## src/rtl/filter_peak_detector.sv

```systemverilog
// Purpose : threshold-crossing pulse detector on the shaped sample stream; reports
//           peak amplitude, peak timestamp and pulse width per qualified pulse.
// Latency : event valid 1 clock after the first not-above sample of a pulse.
// Backpr. : one-deep event register; an event issued while the held event is
//           stalled is dropped and counted in lost_count (saturating).
//
// Ports:
//   clk, reset (async active-low)
//   input_data, threshold   signed samples / detection level
//   enable                  detection enable (does not shorten holdoff)
//   peak_valid/peak_ready   event handshake towards readout
//   peak_amp/time/width     event payload, stable while peak_valid=1
//   lost_count              events dropped under backpressure
//   busy                    detector in ABOVE or HOLDOFF
module filter_peak_detector #(
  parameter int DATA_W    = 16,
  parameter int TS_W      = 32,
  parameter int HOLDOFF   = 16,
  parameter int MIN_WIDTH = 2
) (
  input  logic                     clk,
  input  logic                     reset,
  input  logic signed [DATA_W-1:0] input_data,
  input  logic signed [DATA_W-1:0] threshold,
  input  logic                     enable,
  input  logic                     peak_ready,
  output logic                     peak_valid,
  output logic signed [DATA_W-1:0] peak_amp,
  output logic        [TS_W-1:0]   peak_time,
  output logic        [15:0]       peak_width,
  output logic        [15:0]       lost_count,
  output logic                     busy
);

  // Holdoff counter sized to hold HOLDOFF itself.
  localparam int HCW = (HOLDOFF > 1) ? $clog2(HOLDOFF + 1) : 1;

  typedef enum logic [1:0] {
    S_IDLE  = 2'd0,
    S_ABOVE = 2'd1,
    S_HOLD  = 2'd2
  } state_t;

  state_t                    state;
  logic        [TS_W-1:0]    ts;
  logic signed [DATA_W-1:0]  max_val;
  logic        [TS_W-1:0]    max_time;
  logic        [15:0]        width;
  logic        [HCW-1:0]     hold_cnt;

  logic above;
  logic pulse_end;
  logic issue;
  logic transfer;

  always_comb begin
    above     = input_data > threshold;
    pulse_end = (state == S_ABOVE) && enable && !above;
    issue     = pulse_end && (int'(width) >= MIN_WIDTH);
    transfer  = peak_valid && peak_ready;
  end

  assign busy = (state != S_IDLE);

  always_ff @(posedge clk or negedge reset) begin
    if (!reset) begin
      state      <= S_IDLE;
      ts         <= '0;
      max_val    <= '0;
      max_time   <= '0;
      width      <= '0;
      hold_cnt   <= '0;
      peak_valid <= 1'b0;
      peak_amp   <= '0;
      peak_time  <= '0;
      peak_width <= '0;
      lost_count <= '0;
    end else begin
      // Free-running; the sample at this edge is tagged with the value before increment.
      ts <= ts + TS_W'(1);

      case (state)
        S_IDLE: begin
          if (enable && above) begin
            state    <= S_ABOVE;
            max_val  <= input_data;
            max_time <= ts;
            width    <= 16'd1;
          end
        end

        S_ABOVE: begin
          if (!enable) begin
            state <= S_IDLE;
          end else if (above) begin
            if (width != 16'hFFFF) width <= width + 16'd1;
            // Strict compare: on a plateau the earliest sample wins.
            if (input_data > max_val) begin
              max_val  <= input_data;
              max_time <= ts;
            end
          end else if (HOLDOFF == 0) begin
            state <= S_IDLE;
          end else begin
            state    <= S_HOLD;
            hold_cnt <= HCW'(HOLDOFF);
          end
        end

        S_HOLD: begin
          // Samples are ignored here regardless of enable.
          if (hold_cnt <= HCW'(1)) begin
            hold_cnt <= '0;
            state    <= S_IDLE;
          end else begin
            hold_cnt <= hold_cnt - HCW'(1);
          end
        end

        default: state <= S_IDLE;
      endcase

      // Output register: a pending transfer on this edge frees the slot for a new event.
      if (issue && (!peak_valid || peak_ready)) begin
        peak_valid <= 1'b1;
        peak_amp   <= max_val;
        peak_time  <= max_time;
        peak_width <= width;
      end else if (issue) begin
        if (lost_count != 16'hFFFF) lost_count <= lost_count + 16'd1;
      end else if (transfer) begin
        peak_valid <= 1'b0;
      end
    end
  end

endmodule

```

## config.mk

```make
export PLATFORM = ihp-sg13g2
export DESIGN_NAME = filter_peak_detector
export DESIGN_NICKNAME = d
export VERILOG_FILES = /design/src/rtl/filter_peak_detector.sv
export SDC_FILE = /design/constraint.sdc
export NUM_CORES = 1
export LEC_CHECK = 0
export BUFFER_PORTS_ARGS = -buffer_cell sg13g2_buf_2
export CORE_UTILIZATION = 45
export DETAILED_ROUTE_END_ITERATION = 10
export PLACE_DENSITY = 0.66
export SETUP_SLACK_MARGIN = 0.4
export SYNTH_ARGS = -nofsm -noshare
export SYNTH_HDL_FRONTEND = slang
export SYNTH_SLANG_ARGS = --single-unit
```

## constraint.sdc

```tcl
create_clock -name clk -period 2.87 [get_ports clk]
set_input_delay 0.574 -clock clk [delete_from_list [all_inputs] [get_ports clk]]
set_output_delay 0.574 -clock clk [all_outputs]
set_load 0.02 [all_outputs]
```

==> flow_metrics.tcl, run 1 <==
set metrics [dict create \
    status "finished, violations left" \
    violations "fanout limit" \
    cap_violations 0 \
    htreeDepth 5 \
    grt_usage_pct 7.320 \
    drv_slew 0 \
    n_antenna_cell 0 \
    route.detailed.drc 0 \
    coreArea_um2 34500 \
    die_area_um2 49200 \
    io_buffers 117 \
    rrSetupSlack_ns 0.71 \
    cts_tree "built" \
    grt_overflow 0 \
    max_slew_margin_pct 84.56 \
    leakage_nw 1119 \
    tightest_slew_ns 0.3873 \
    area_growth_syn_to_layout_pct 18.24 \
    clk_latency_ns 0.37 \
    viasPerCell 6.278 \
    whs_endpoint "ts[31]$_DFF_PN0_" \
    cts_hold_buf 0 \
    grt_pass1_wl_um 42520 \
    path_max_fanout 8 \
    postSynthAreaPerCell_um2 20.26 \
    die_h_um 221.8 \
    r2r-start "ts[0]$_DFF_PN0_" \
    yosysTopAreaCell "dfrbpq_1" \
    comb_power_share_pct 14.7 \
    rsz0062_at_grt "false" \
    start_util_pct 45.52 \
    synth.cell_area_um2 15700 \
    cp_top_family "simple AND/OR/NAND/NOR gates" \
    pin_count 118 \
    final_cell_area_um2 18570 \
    placed_cell_area_um2 17000 \
    syn_inst 775 \
    critPathMaxStageDelay_ns 0.33 \
    critPathRequiredTime_ns 3.12 \
    drtPass1Iterations 4 \
    r2r_end "ts[31]$_DFF_PN0_" \
    clkPwrFrac_pct 31.0 \
    ys_ff_latch 184 \
    p_total_w 0.007858 \
    hold_depth 1 \
    grt_antenna_before_repair 0 \
    finalHoldViolCount 0 \
    fin_crit_sh_pct 79.39 \
    clk_path_buf_depth 3 \
    worstHoldStart "ts[31]$_DFF_PN0_" \
    ys.flop_type "dfrbpq_1" \
    drv_fanout 1 \
    cts_setup_buffers 0 \
    crit_path_end_kind "flop" \
    cts_resized 0 \
    worstRegToRegCells 9 \
    grt_max_degree 17 \
    fin_nets 1008 \
    wirelength_um 27000 \
    worst_setup_path_start_kind "input port" \
    multi_input_area_um2 6096 \
    synth_top_cell_area_share_pct 57.40 \
    cpMostUsedCell "a221oi_1" \
    final-setup-viol-count 0 \
    clk_pin_slew_ns 0.03 \
    grt_pass1_vias 6405 \
    cts_root_buf "buf_8" \
    slowest_stage "nor4_1" \
    dp_hpwl_um 20550 \
    nWellTaps 0 \
    clkSinkCount 184 \
    cp.arrival_ns 2.53 \
    hp-class "flop to flop" \
    synth_common_cells "dfrbpq_1 (184), mux2_1 (113), inv_1 (48)" \
    swShare_pct 20.35 \
    max_clock_freq_ghz 0.4389 \
    tns_ns 0 \
    yosysSeqAreaShare_pct 57.40 \
    power_density_nw_per_um2 423.2 \
    crit_type "input port to flop" \
    yosys_warnings 1 \
    sequentialPowerShare_pct 54.3 \
    post-route-util_pct 53.83 \
    die_w_um 221.8 \
    yosysMostFrequentCell "dfrbpq_1" \
    regArea_um2 9014 \
    switchingPower_w 0.001599 \
    synth_area_leaders "dfrbpq_1 (57%), mux2_1 (13%), xor2_1 (2.8%)" \
    ir_drop_uv 7358 \
    syn-num-nets 811 \
    rows 49 \
    fillCellCount 1839 \
    drtIter0Drc 280 \
    fin_crit_ns 2.279 \
    routedWlPerCell_um 27.60 \
    crit_buf_inv 3 \
    hold_slack_ns 0.2744 \
    vias 6140 \
    cp_cell_sequence "buf_2, nand2b_1, nand4_1, nor4_1, a221oi_1, a221oi_1, a221oi_1, nor4_1, buf_4, buf_1, mux2_1" \
    final_layout_size_suffix_gt1_share_pct 18.61 \
    gp_congestion 0.4709 \
    finClkSkew_ns 0.01786 \
    drtAntennaViolNets 0 \
    synth_cell_types 31 \
    cts_buffers 49 \
    p_int_w 0.006257 \
]
routing by layer:
layer	track usage, %	vias to the layer above	routed length (µm)
Metal4	0	0	471
Metal2	18.33	2773	14860
Metal3	11.60	93	11660
Metal1	-	3274	-
Metal5	0	-	0
state kept, by name, indices dropped and copies added (netlist names):
signal,count
max_time,32
lost_count,16
max_val,16
ts,32
peak_valid,1
width,16
hold_cnt,5
peak_time,32
peak_amp,16
state,2
peak_width,16
worst max-delay path by stage:
| stage | start | endpoint | slack [ns] | depth (start not counted) |
|---|---|---|---|---|
| CTS | ts[0]$_DFF_PN0_ | ts[29]$_DFF_PN0_ | 0.44 | 8 |
| finish | input_data[9] | peak_amp[8]$_DFFE_PN0P_ | 0.59 | 11 |
| global route | ts[0]$_DFF_PN0_ | ts[31]$_DFF_PN0_ | 0.41 | 9 |
| detailed placement | input_data[10] | peak_time[16]$_DFFE_PN0P_ | 0.21 | 11 |
| global placement | input_data[9] | width[10]$_DFFE_PN0P_ | 0.28 | 12 |
| floorplan | input_data[9] | peak_amp[0]$_DFFE_PN0P_ | 0.54 | 12 |
power by group through the flow:
| stage | logic [W] | clock network [W] | registers [W] |
|---|---|---|---|
| 2_1_floorplan | 0.000665 | 0 | 0.00434 |
| 3_3_place_gp | 0.00115 | 0 | 0.00430 |
| 3_5_place_dp | 0.00116 | 0 | 0.00430 |
| 4_1_cts | 0.00116 | 0.00248 | 0.00428 |
| 5_1_grt | 0.00127 | 0.00259 | 0.00431 |
| 6_report | 0.00115 | 0.00244 | 0.00426 |
per-stage QoR:
stage | cells | worst slack [ns]
finish | 978 | 0.5914
global route | 978 | 0.4137
CTS | 976 | 0.4371
detailed placement | 919 | 0.2138
global placement | 919 | 0.2836
floorplan | 775 | 0.5363
cell usage in the layout, fill, tap and decap left out, types with 29 or more instances in the layout:
| master | n |
|---|---|
| buf_1 | 59 |
| nand4_1 | 34 |
| nor2_1 | 30 |
| dfrbpq_1 | 184 |
| nand2b_1 | 35 |
| o21ai_1 | 29 |
| inv_1 | 56 |
| nand3_1 | 34 |
| xor2_1 | 30 |
| xnor2_1 | 29 |
| buf_8 | 35 |
| mux2_1 | 113 |
| buf_2 | 123 |
| nand2_1 | 31 |
cell families after synthesis:
group | after synthesis | synth area share, %
XOR/XNOR | 59 | 5.454
multiplexers | 114 | 13.18
AO/OA/AOI/OAI | 68 | 4.459
flip-flops | 184 | 57.40
AND/OR/NAND/NOR | 260 | 15.73
buffers and inverters | 90 | 3.778
final cells by class:
class                      instances  share of cell area [%]
sequential                       184                   48.54
multi-input combinational        501                   32.83
timing repair buffer             188                   8.882
clock buffer                      49                   8.100
inverter                          48                   1.407
clock inverter                     8                  0.2345
Power figures use the tool's default switching activity.
==> inputs of run 2 (changes only) <==
- ABC_AREA: unset -> 1
- clock period: 2.87 -> 2.1 ns (I/O delays scaled with it)
==> run 2 against run 1 <==
The flow finishes with violations (fanout limit, setup timing). Sequential cell count stayed put. Clock power up 39%. Critical path type is now flop to flop. Critical path depth grew 16. Design area increased by 26%. Critical endpoint is now width[2]$_DFFE_PN0P_. Setup slack got worse by 0.74 ns. Die area shrank 0.99%. Combinational power rose by 50%. Wire length up 29%. Via count grew 33%. Largest power group unchanged.
==> flow_metrics.tcl, run 2 <==
set metrics [dict create \
    final_layout_size_suffix_gt1_share_pct 35.99 \
    dpl_worst_slack_ns -0.1810 \
    cts_buffers 49 \
    io_buffers 117 \
    wl_metal4_um 1903 \
    drtIter0Drc 478 \
    p_int_w 0.008550 \
    grt_pass1_vias 8103 \
    die_area_um2 48710 \
    htreeDepth 5 \
    hp-class "flop to flop" \
    power_density_nw_per_um2 460.0 \
    critPathRequiredTime_ns 2.34 \
    worstRegToRegCells 27 \
    synthXorXnorAreaFrac_pct 3.741 \
    crit_path_end_kind "flop" \
    gp_congestion 0.4873 \
    synth_simple_gate_area_share_pct 25.85 \
    cts_tree "built" \
    hold_slack_ns 0.2720 \
    syn_inst 972 \
    status "finished, violations left" \
    violations "fanout limit, setup timing" \
    yosysTopAreaCell "dfrbpq_1" \
    cap_violations 0 \
    final-setup-viol-count 16 \
    crit_type "flop to flop" \
    synth_area_leaders "dfrbpq_1 (58%), nand2_1 (13%), nand3_1 (5.6%)" \
    area_growth_syn_to_layout_pct 50.47 \
    final_cell_mix "buf_1 (215), nand2_2 (177), dfrbpq_1 (176)" \
    r2r-start "width[0]$_DFFE_PN0P_" \
    crit_buf_inv 23 \
    synth.cell_area_um2 15520 \
    drv_fanout 1 \
    die_w_um 220.7 \
    rows 48 \
    comb_power_share_pct 16.1 \
    leakage_nw 860.2 \
    routedWlPerCell_um 24.16 \
    clk_latency_ns 0.37 \
    synth-compound-area-share_pct 7.130 \
    synth_comb_area_leader "simple AND/OR/NAND/NOR gates" \
    tns_ns -1.470 \
    max_clock_freq_ghz 0.4445 \
    fin_crit_ns 2.250 \
    clkSinkCount 184 \
    r2r_end "width[2]$_DFFE_PN0P_" \
    fin_ws_ns -0.1498 \
    grt_pass1_wl_um 52630 \
    fin_nets 1470 \
    nWellTaps 0 \
    cts_hold_buf 0 \
    ir_drop_uv 8971 \
    largestRegisters "max_time: 32 flops, peak_time: 32 flops, ts: 32 flops" \
    postSynthAreaPerCell_um2 15.97 \
    yosys_warnings 1 \
    worst_setup_path_start_kind "flop" \
    drtAntennaViolNets 0 \
    clkPwrFrac_pct 31.6 \
    cts_root_buf "buf_8" \
    switchingPower_w 0.002191 \
    worstHoldStart "ts[24]$_DFF_PN0_" \
    final_cell_area_um2 23350 \
    critPathMaxStageDelay_ns 0.20 \
    cp_top_family "buffers and inverters" \
    cpMostUsedCell "buf_1" \
    swShare_pct 20.40 \
    sequentialPowerShare_pct 52.4 \
    synthMuxAreaShare_pct 0 \
    final_common_cell "buf_1" \
    placed_cell_area_um2 18330 \
    grt_antenna_before_repair 0 \
    wl_metal2_um 19440 \
    synth_common_cells "nand2_1 (283), dfrbpq_1 (184), nand3_1 (96)" \
    viasPerCell 5.645 \
    syn-num-nets 1008 \
    tightest_slew_ns 0.2413 \
    clk_pin_slew_ns 0.03 \
    n_antenna_cell 0 \
    ys_ff_latch 184 \
    dp_hpwl_um 22080 \
    grt_usage_pct 9.097 \
    clk_path_buf_depth 3 \
    finalHoldViolCount 0 \
    die_h_um 220.7 \
    whs_endpoint "ts[24]$_DFF_PN0_" \
    rrSetupSlack_ns -0.15 \
    finClkSkew_ns 0.008908 \
    max_slew_margin_pct 90.38 \
    fillCellCount 1504 \
    start_util_pct 46.16 \
    hold_depth 1 \
    fin_crit_sh_pct 107.1 \
    cp.arrival_ns 2.49 \
    synth_cell_types 23 \
    grt_overflow 0 \
    drtPass1Iterations 5 \
    synth_top_cell_area_share_pct 58.09 \
    post-route-util_pct 69.46 \
    pin_count 118 \
    path_max_fanout 2 \
    route.detailed.drc 0 \
    grt_max_degree 17 \
    yosysSeqAreaShare_pct 58.09 \
    wirelength_um 34840 \
    slowest_stage "dfrbpq_2" \
    rsz0062_at_grt "true" \
    vias 8140 \
    drv_slew 0 \
    ys.flop_type "dfrbpq_1" \
    yosysMostFrequentCell "nand2_1" \
    wl_metal3_um 13490 \
    coreArea_um2 33620 \
]
==> run 2: cell families after synthesis <==
group | count (synthesis)
compound gates | 119
xor+xnor | 40
buf+inv | 133
flops | 184
simple gates | 496
==> run 2: layout make-up <==
| type | instances | area, µm² | area share, % |
|---|---|---|---|
| Timing Repair Buffer | 452 | 5737 | 24.57 |
| Clock inverter | 8 | 43.55 | 0.1865 |
| Sequential cell | 184 | 9028 | 38.66 |
| Inverter | 92 | 562.5 | 2.409 |
| Multi-Input combinational cell | 655 | 6461 | 27.67 |
| Clock buffer | 51 | 1519 | 6.503 |
==> run 2: per-layer routing <==
layer / vias to the layer above / GRT usage (%) / share of wire (%)
Metal1: 4234 / - / -
Metal2: 3615 / 23.36 / 56
Metal3: 287 / 13.48 / 39
Metal5: - / 0 / 0.029
Metal4: 4 / 0.6406 / 5.5
==> run 2: worst reg2reg max path: stages (launching register included) <==
cell and delay [ns]:
dfrbpq_2 0.20, nand2_2 0.07, buf_1 0.07, buf_1 0.07
buf_1 0.07, buf_1 0.07, buf_1 0.07, buf_1 0.08
buf_1 0.07, buf_1 0.07, buf_1 0.07, buf_1 0.07
buf_1 0.06, buf_1 0.07, buf_2 0.09, buf_8 0.08
buf_1 0.07, buf_1 0.07, buf_1 0.07, buf_1 0.07
buf_1 0.07, buf_1 0.07, buf_1 0.08, buf_2 0.09
buf_8 0.08, nand2_2 0.04, nand2b_1 0.06, o21ai_1 0.09
==> run 2: worst max path at each step <==
stage	startpoint	to	slack [ns]	cells past startpoint
2_1_floorplan	ts[1]$_DFF_PN0_	ts[30]$_DFF_PN0_	-0.25	14
3_3_place_gp	input_data[14]	peak_amp[2]$_DFFE_PN0P_	-0.11	19
3_5_place_dp	input_data[14]	peak_amp[13]$_DFFE_PN0P_	-0.18	19
4_1_cts	ts[1]$_DFF_PN0_	ts[29]$_DFF_PN0_	0.09	16
5_1_grt	width[0]$_DFFE_PN0P_	width[12]$_DFFE_PN0P_	-0.26	27
6_report	width[0]$_DFFE_PN0P_	width[2]$_DFFE_PN0P_	-0.15	27
==> run 2: stage by stage <==
stage               power [W]  instances
CTS                   0.01046       1424
floorplan            0.006413        972
finish                0.01074       1442
global placement     0.006828       1199
global route          0.01110       1442
detailed placement   0.006858       1199
==> run 2: power by group through the flow <==
stage / sequential (W) / combinational (W) / clock [W]
detailed placement: 0.00567 / 0.00118 / 0
floorplan: 0.00570 / 0.000713 / 0
finish: 0.00563 / 0.00172 / 0.00339
CTS: 0.00563 / 0.00144 / 0.00340
global placement: 0.00566 / 0.00116 / 0
global route: 0.00567 / 0.00185 / 0.00358
==> run 2: what timing repair did <==
| item | in CTS | in global routing |
|---|---|---|
| setup buffers | 166 | 18 |
| setup endpoints to repair | 155 | 162 |
| resized for setup | 108 | 153 |
| pin swaps | 31 | 33 |
==> inputs of run 3 (changes only) <==
- CORE_UTILIZATION: 45 -> 55
- PLACE_DENSITY: 0.66 -> 0.79
==> run 3 against run 2 <==
The run still ends with fanout limit, setup timing unresolved. Sequential cell count is the same. Core utilization grew 13 points. Clock skew grew 0.0028 ns. Sequential share of layout area grew 0.80 points. Wire length grew 9.3%. Largest power group unchanged. Highest routed layer unchanged.
==> flow_metrics.tcl, run 3 (same netlist as run 2, synthesis figures left out) <==
set metrics [dict create \
    wl_metal2_um 21520 \
    area_growth_syn_to_layout_pct 47.49 \
    gp_congestion 0.4953 \
    comb_power_share_pct 15.9 \
    r2r_end "width[11]$_DFFE_PN0P_" \
    grt_pass1_wl_um 51880 \
    final_cell_mix "buf_1 (202), nand2_2 (191), dfrbpq_1 (174)" \
    hold_depth 3 \
    dp_hpwl_um 21260 \
    tightest_slew_ns 0.2663 \
    path_max_fanout 2 \
    drtIter0Drc 529 \
    finClkSkew_ns 0.01176 \
    fin_ws_ns -0.2010 \
    cts_tree "built" \
    clk_path_buf_depth 3 \
    wirelength_um 38080 \
    grt_max_degree 17 \
    clk_latency_ns 0.38 \
    finalHoldViolCount 0 \
    largestRegisters "max_time: 32 flops, peak_time: 32 flops, ts: 32 flops" \
    worst_setup_path_start_kind "flop" \
    fin_nets 1437 \
    p_int_w 0.008500 \
    grt_pass1_vias 8018 \
    pin_count 118 \
    tns_ns -1.941 \
    cts_root_buf "buf_8" \
    r2r-start "width[0]$_DFFE_PN0P_" \
    dp_cells 1177 \
    sequentialPowerShare_pct 52.2 \
    whs_endpoint "max_val[1]$_DFFE_PN0P_" \
    clkPwrFrac_pct 31.8 \
    cts_buffers 49 \
    max_clock_freq_ghz 0.4346 \
    rrSetupSlack_ns -0.20 \
    drtPass1Iterations 5 \
    status "finished, violations left" \
    cts_hold_buf 0 \
    drv_slew 0 \
    clk_pin_slew_ns 0.03 \
    swShare_pct 21.10 \
    power_density_nw_per_um2 470.7 \
    die_h_um 203.0 \
    routedWlPerCell_um 27.01 \
    hp-class "input port to flop" \
    fin_crit_ns 2.301 \
    ir_drop_uv 7103 \
    final-setup-viol-count 19 \
    nWellTaps 0 \
    rows 44 \
    crit_type "flop to flop" \
    cp.arrival_ns 2.54 \
    dpl_worst_slack_ns -0.1214 \
    wl_metal4_um 2530 \
    crit_path_end_kind "flop" \
    worstRegToRegCells 27 \
    fin_cells 1410 \
    grt_overflow 0 \
    drtAntennaViolNets 0 \
    die_w_um 203.0 \
    violations "fanout limit, setup timing" \
    clkSinkCount 184 \
    htreeDepth 5 \
    drv_fanout 1 \
    cap_violations 0 \
    start_util_pct 55.70 \
    rsz0062_at_grt "true" \
    grt_antenna_before_repair 0 \
    critPathRequiredTime_ns 2.34 \
    wl_metal3_um 14000 \
    vias 8526 \
    max_slew_margin_pct 89.38 \
    die_area_um2 41200 \
    final_layout_size_suffix_gt1_share_pct 36.67 \
    n_antenna_cell 0 \
    route.detailed.drc 0 \
    final_common_cell "buf_1" \
    io_buffers 117 \
    fin_crit_sh_pct 109.6 \
    grt_usage_pct 10.61 \
    viasPerCell 6.047 \
    leakage_nw 558.5 \
    switchingPower_w 0.002273 \
    worstHoldStart "input_data[1]" \
    coreArea_um2 27860 \
]
==> run 3: cell count changes in the layout (fill, tap and decap cells not counted), moves of 3 or more <==
cell     previous run  this run
nand2_1           106        92
nand2_2           177       191
buf_1             215       202
buf_2             155       143
buf_16             55        49
buf_8              73        70
nor2_1             25        22
nor2_2              7        10
==> run 3: final cells by class <==
type / instances / area (µm²)
clock buffer: 52 / 1526
multi-input combinational: 655 / 6506
sequential: 184 / 9032
inverter: 92 / 567.9
clock inverter: 8 / 43.55
timing repair buffer: 419 / 5213
fill: 897 / 4973
==> run 3: power groups by stage <==
stage | Combinational, W | Clock (W) | Sequential, W
3_3_place_gp | 0.00116 | 0 | 0.00564
4_1_cts | 0.00133 | 0.00341 | 0.00561
3_5_place_dp | 0.00120 | 0 | 0.00565
2_1_floorplan | 0.000713 | 0 | 0.00570
6_report | 0.00172 | 0.00343 | 0.00563
5_1_grt | 0.00184 | 0.00359 | 0.00566
==> run 3: worst max path at each step <==
| stage | from | to | cells after the start |
|---|---|---|---|
| 4_1_cts | ts[1]$_DFF_PN0_ | ts[30]$_DFF_PN0_ | 15 |
| 2_1_floorplan | ts[1]$_DFF_PN0_ | ts[30]$_DFF_PN0_ | 14 |
| 6_report | width[0]$_DFFE_PN0P_ | width[11]$_DFFE_PN0P_ | 27 |
| 5_1_grt | width[1]$_DFFE_PN0P_ | width[11]$_DFFE_PN0P_ | 27 |
| 3_3_place_gp | input_data[14] | peak_time[0]$_DFFE_PN0P_ | 19 |
| 3_5_place_dp | input_data[14] | peak_time[13]$_DFFE_PN0P_ | 19 |
==> run 3: stage by stage <==
step	utilization, %	total power (W)	instance area (µm²)	hold WS (ns)
floorplan	-	0.006413	16590	0.2569
CTS	76.48	0.01035	21310	0.2507
detailed placement	65.20	0.006842	18170	0.2760
finish	82.15	0.01077	22890	0.2407
global placement	65.20	0.006798	18170	0.2700
global route	82.15	0.01108	22890	0.2112
==> run 3: repair_timing <==
action / CTS / global route
setup buffers: 133 / 40
endpoints found under the setup margin: 153 / 163
resized for setup: 80 / 165
pin swaps: 35 / 50
==> run 3: worst max-delay path: stages, from the launching register on <==
cell and delay (ns):
dfrbpq_2 0.19, nand2_2 0.07, nor2_2 0.08, nand2_2 0.07, inv_2 0.04, nand2_2 0.06, nor2_2 0.08, inv_2 0.05
nor2_2 0.11, nand2_2 0.08, buf_2 0.09, inv_2 0.03, nand2_2 0.06, nor2b_2 0.07, nand2_2 0.09, buf_2 0.10
buf_1 0.07, buf_1 0.07, buf_1 0.07, buf_1 0.07, buf_1 0.07, buf_1 0.08, buf_1 0.08, buf_1 0.07
buf_2 0.09, nand2b_1 0.05, nand3b_1 0.09, o21ai_1 0.12
==> run 3: routing by layer <==
metal   part of all wire, %  GRT usage, %
Metal2                   57         28.11
Metal5                0.058             0
Metal3                   37         15.02
Metal4                  6.6        0.9415
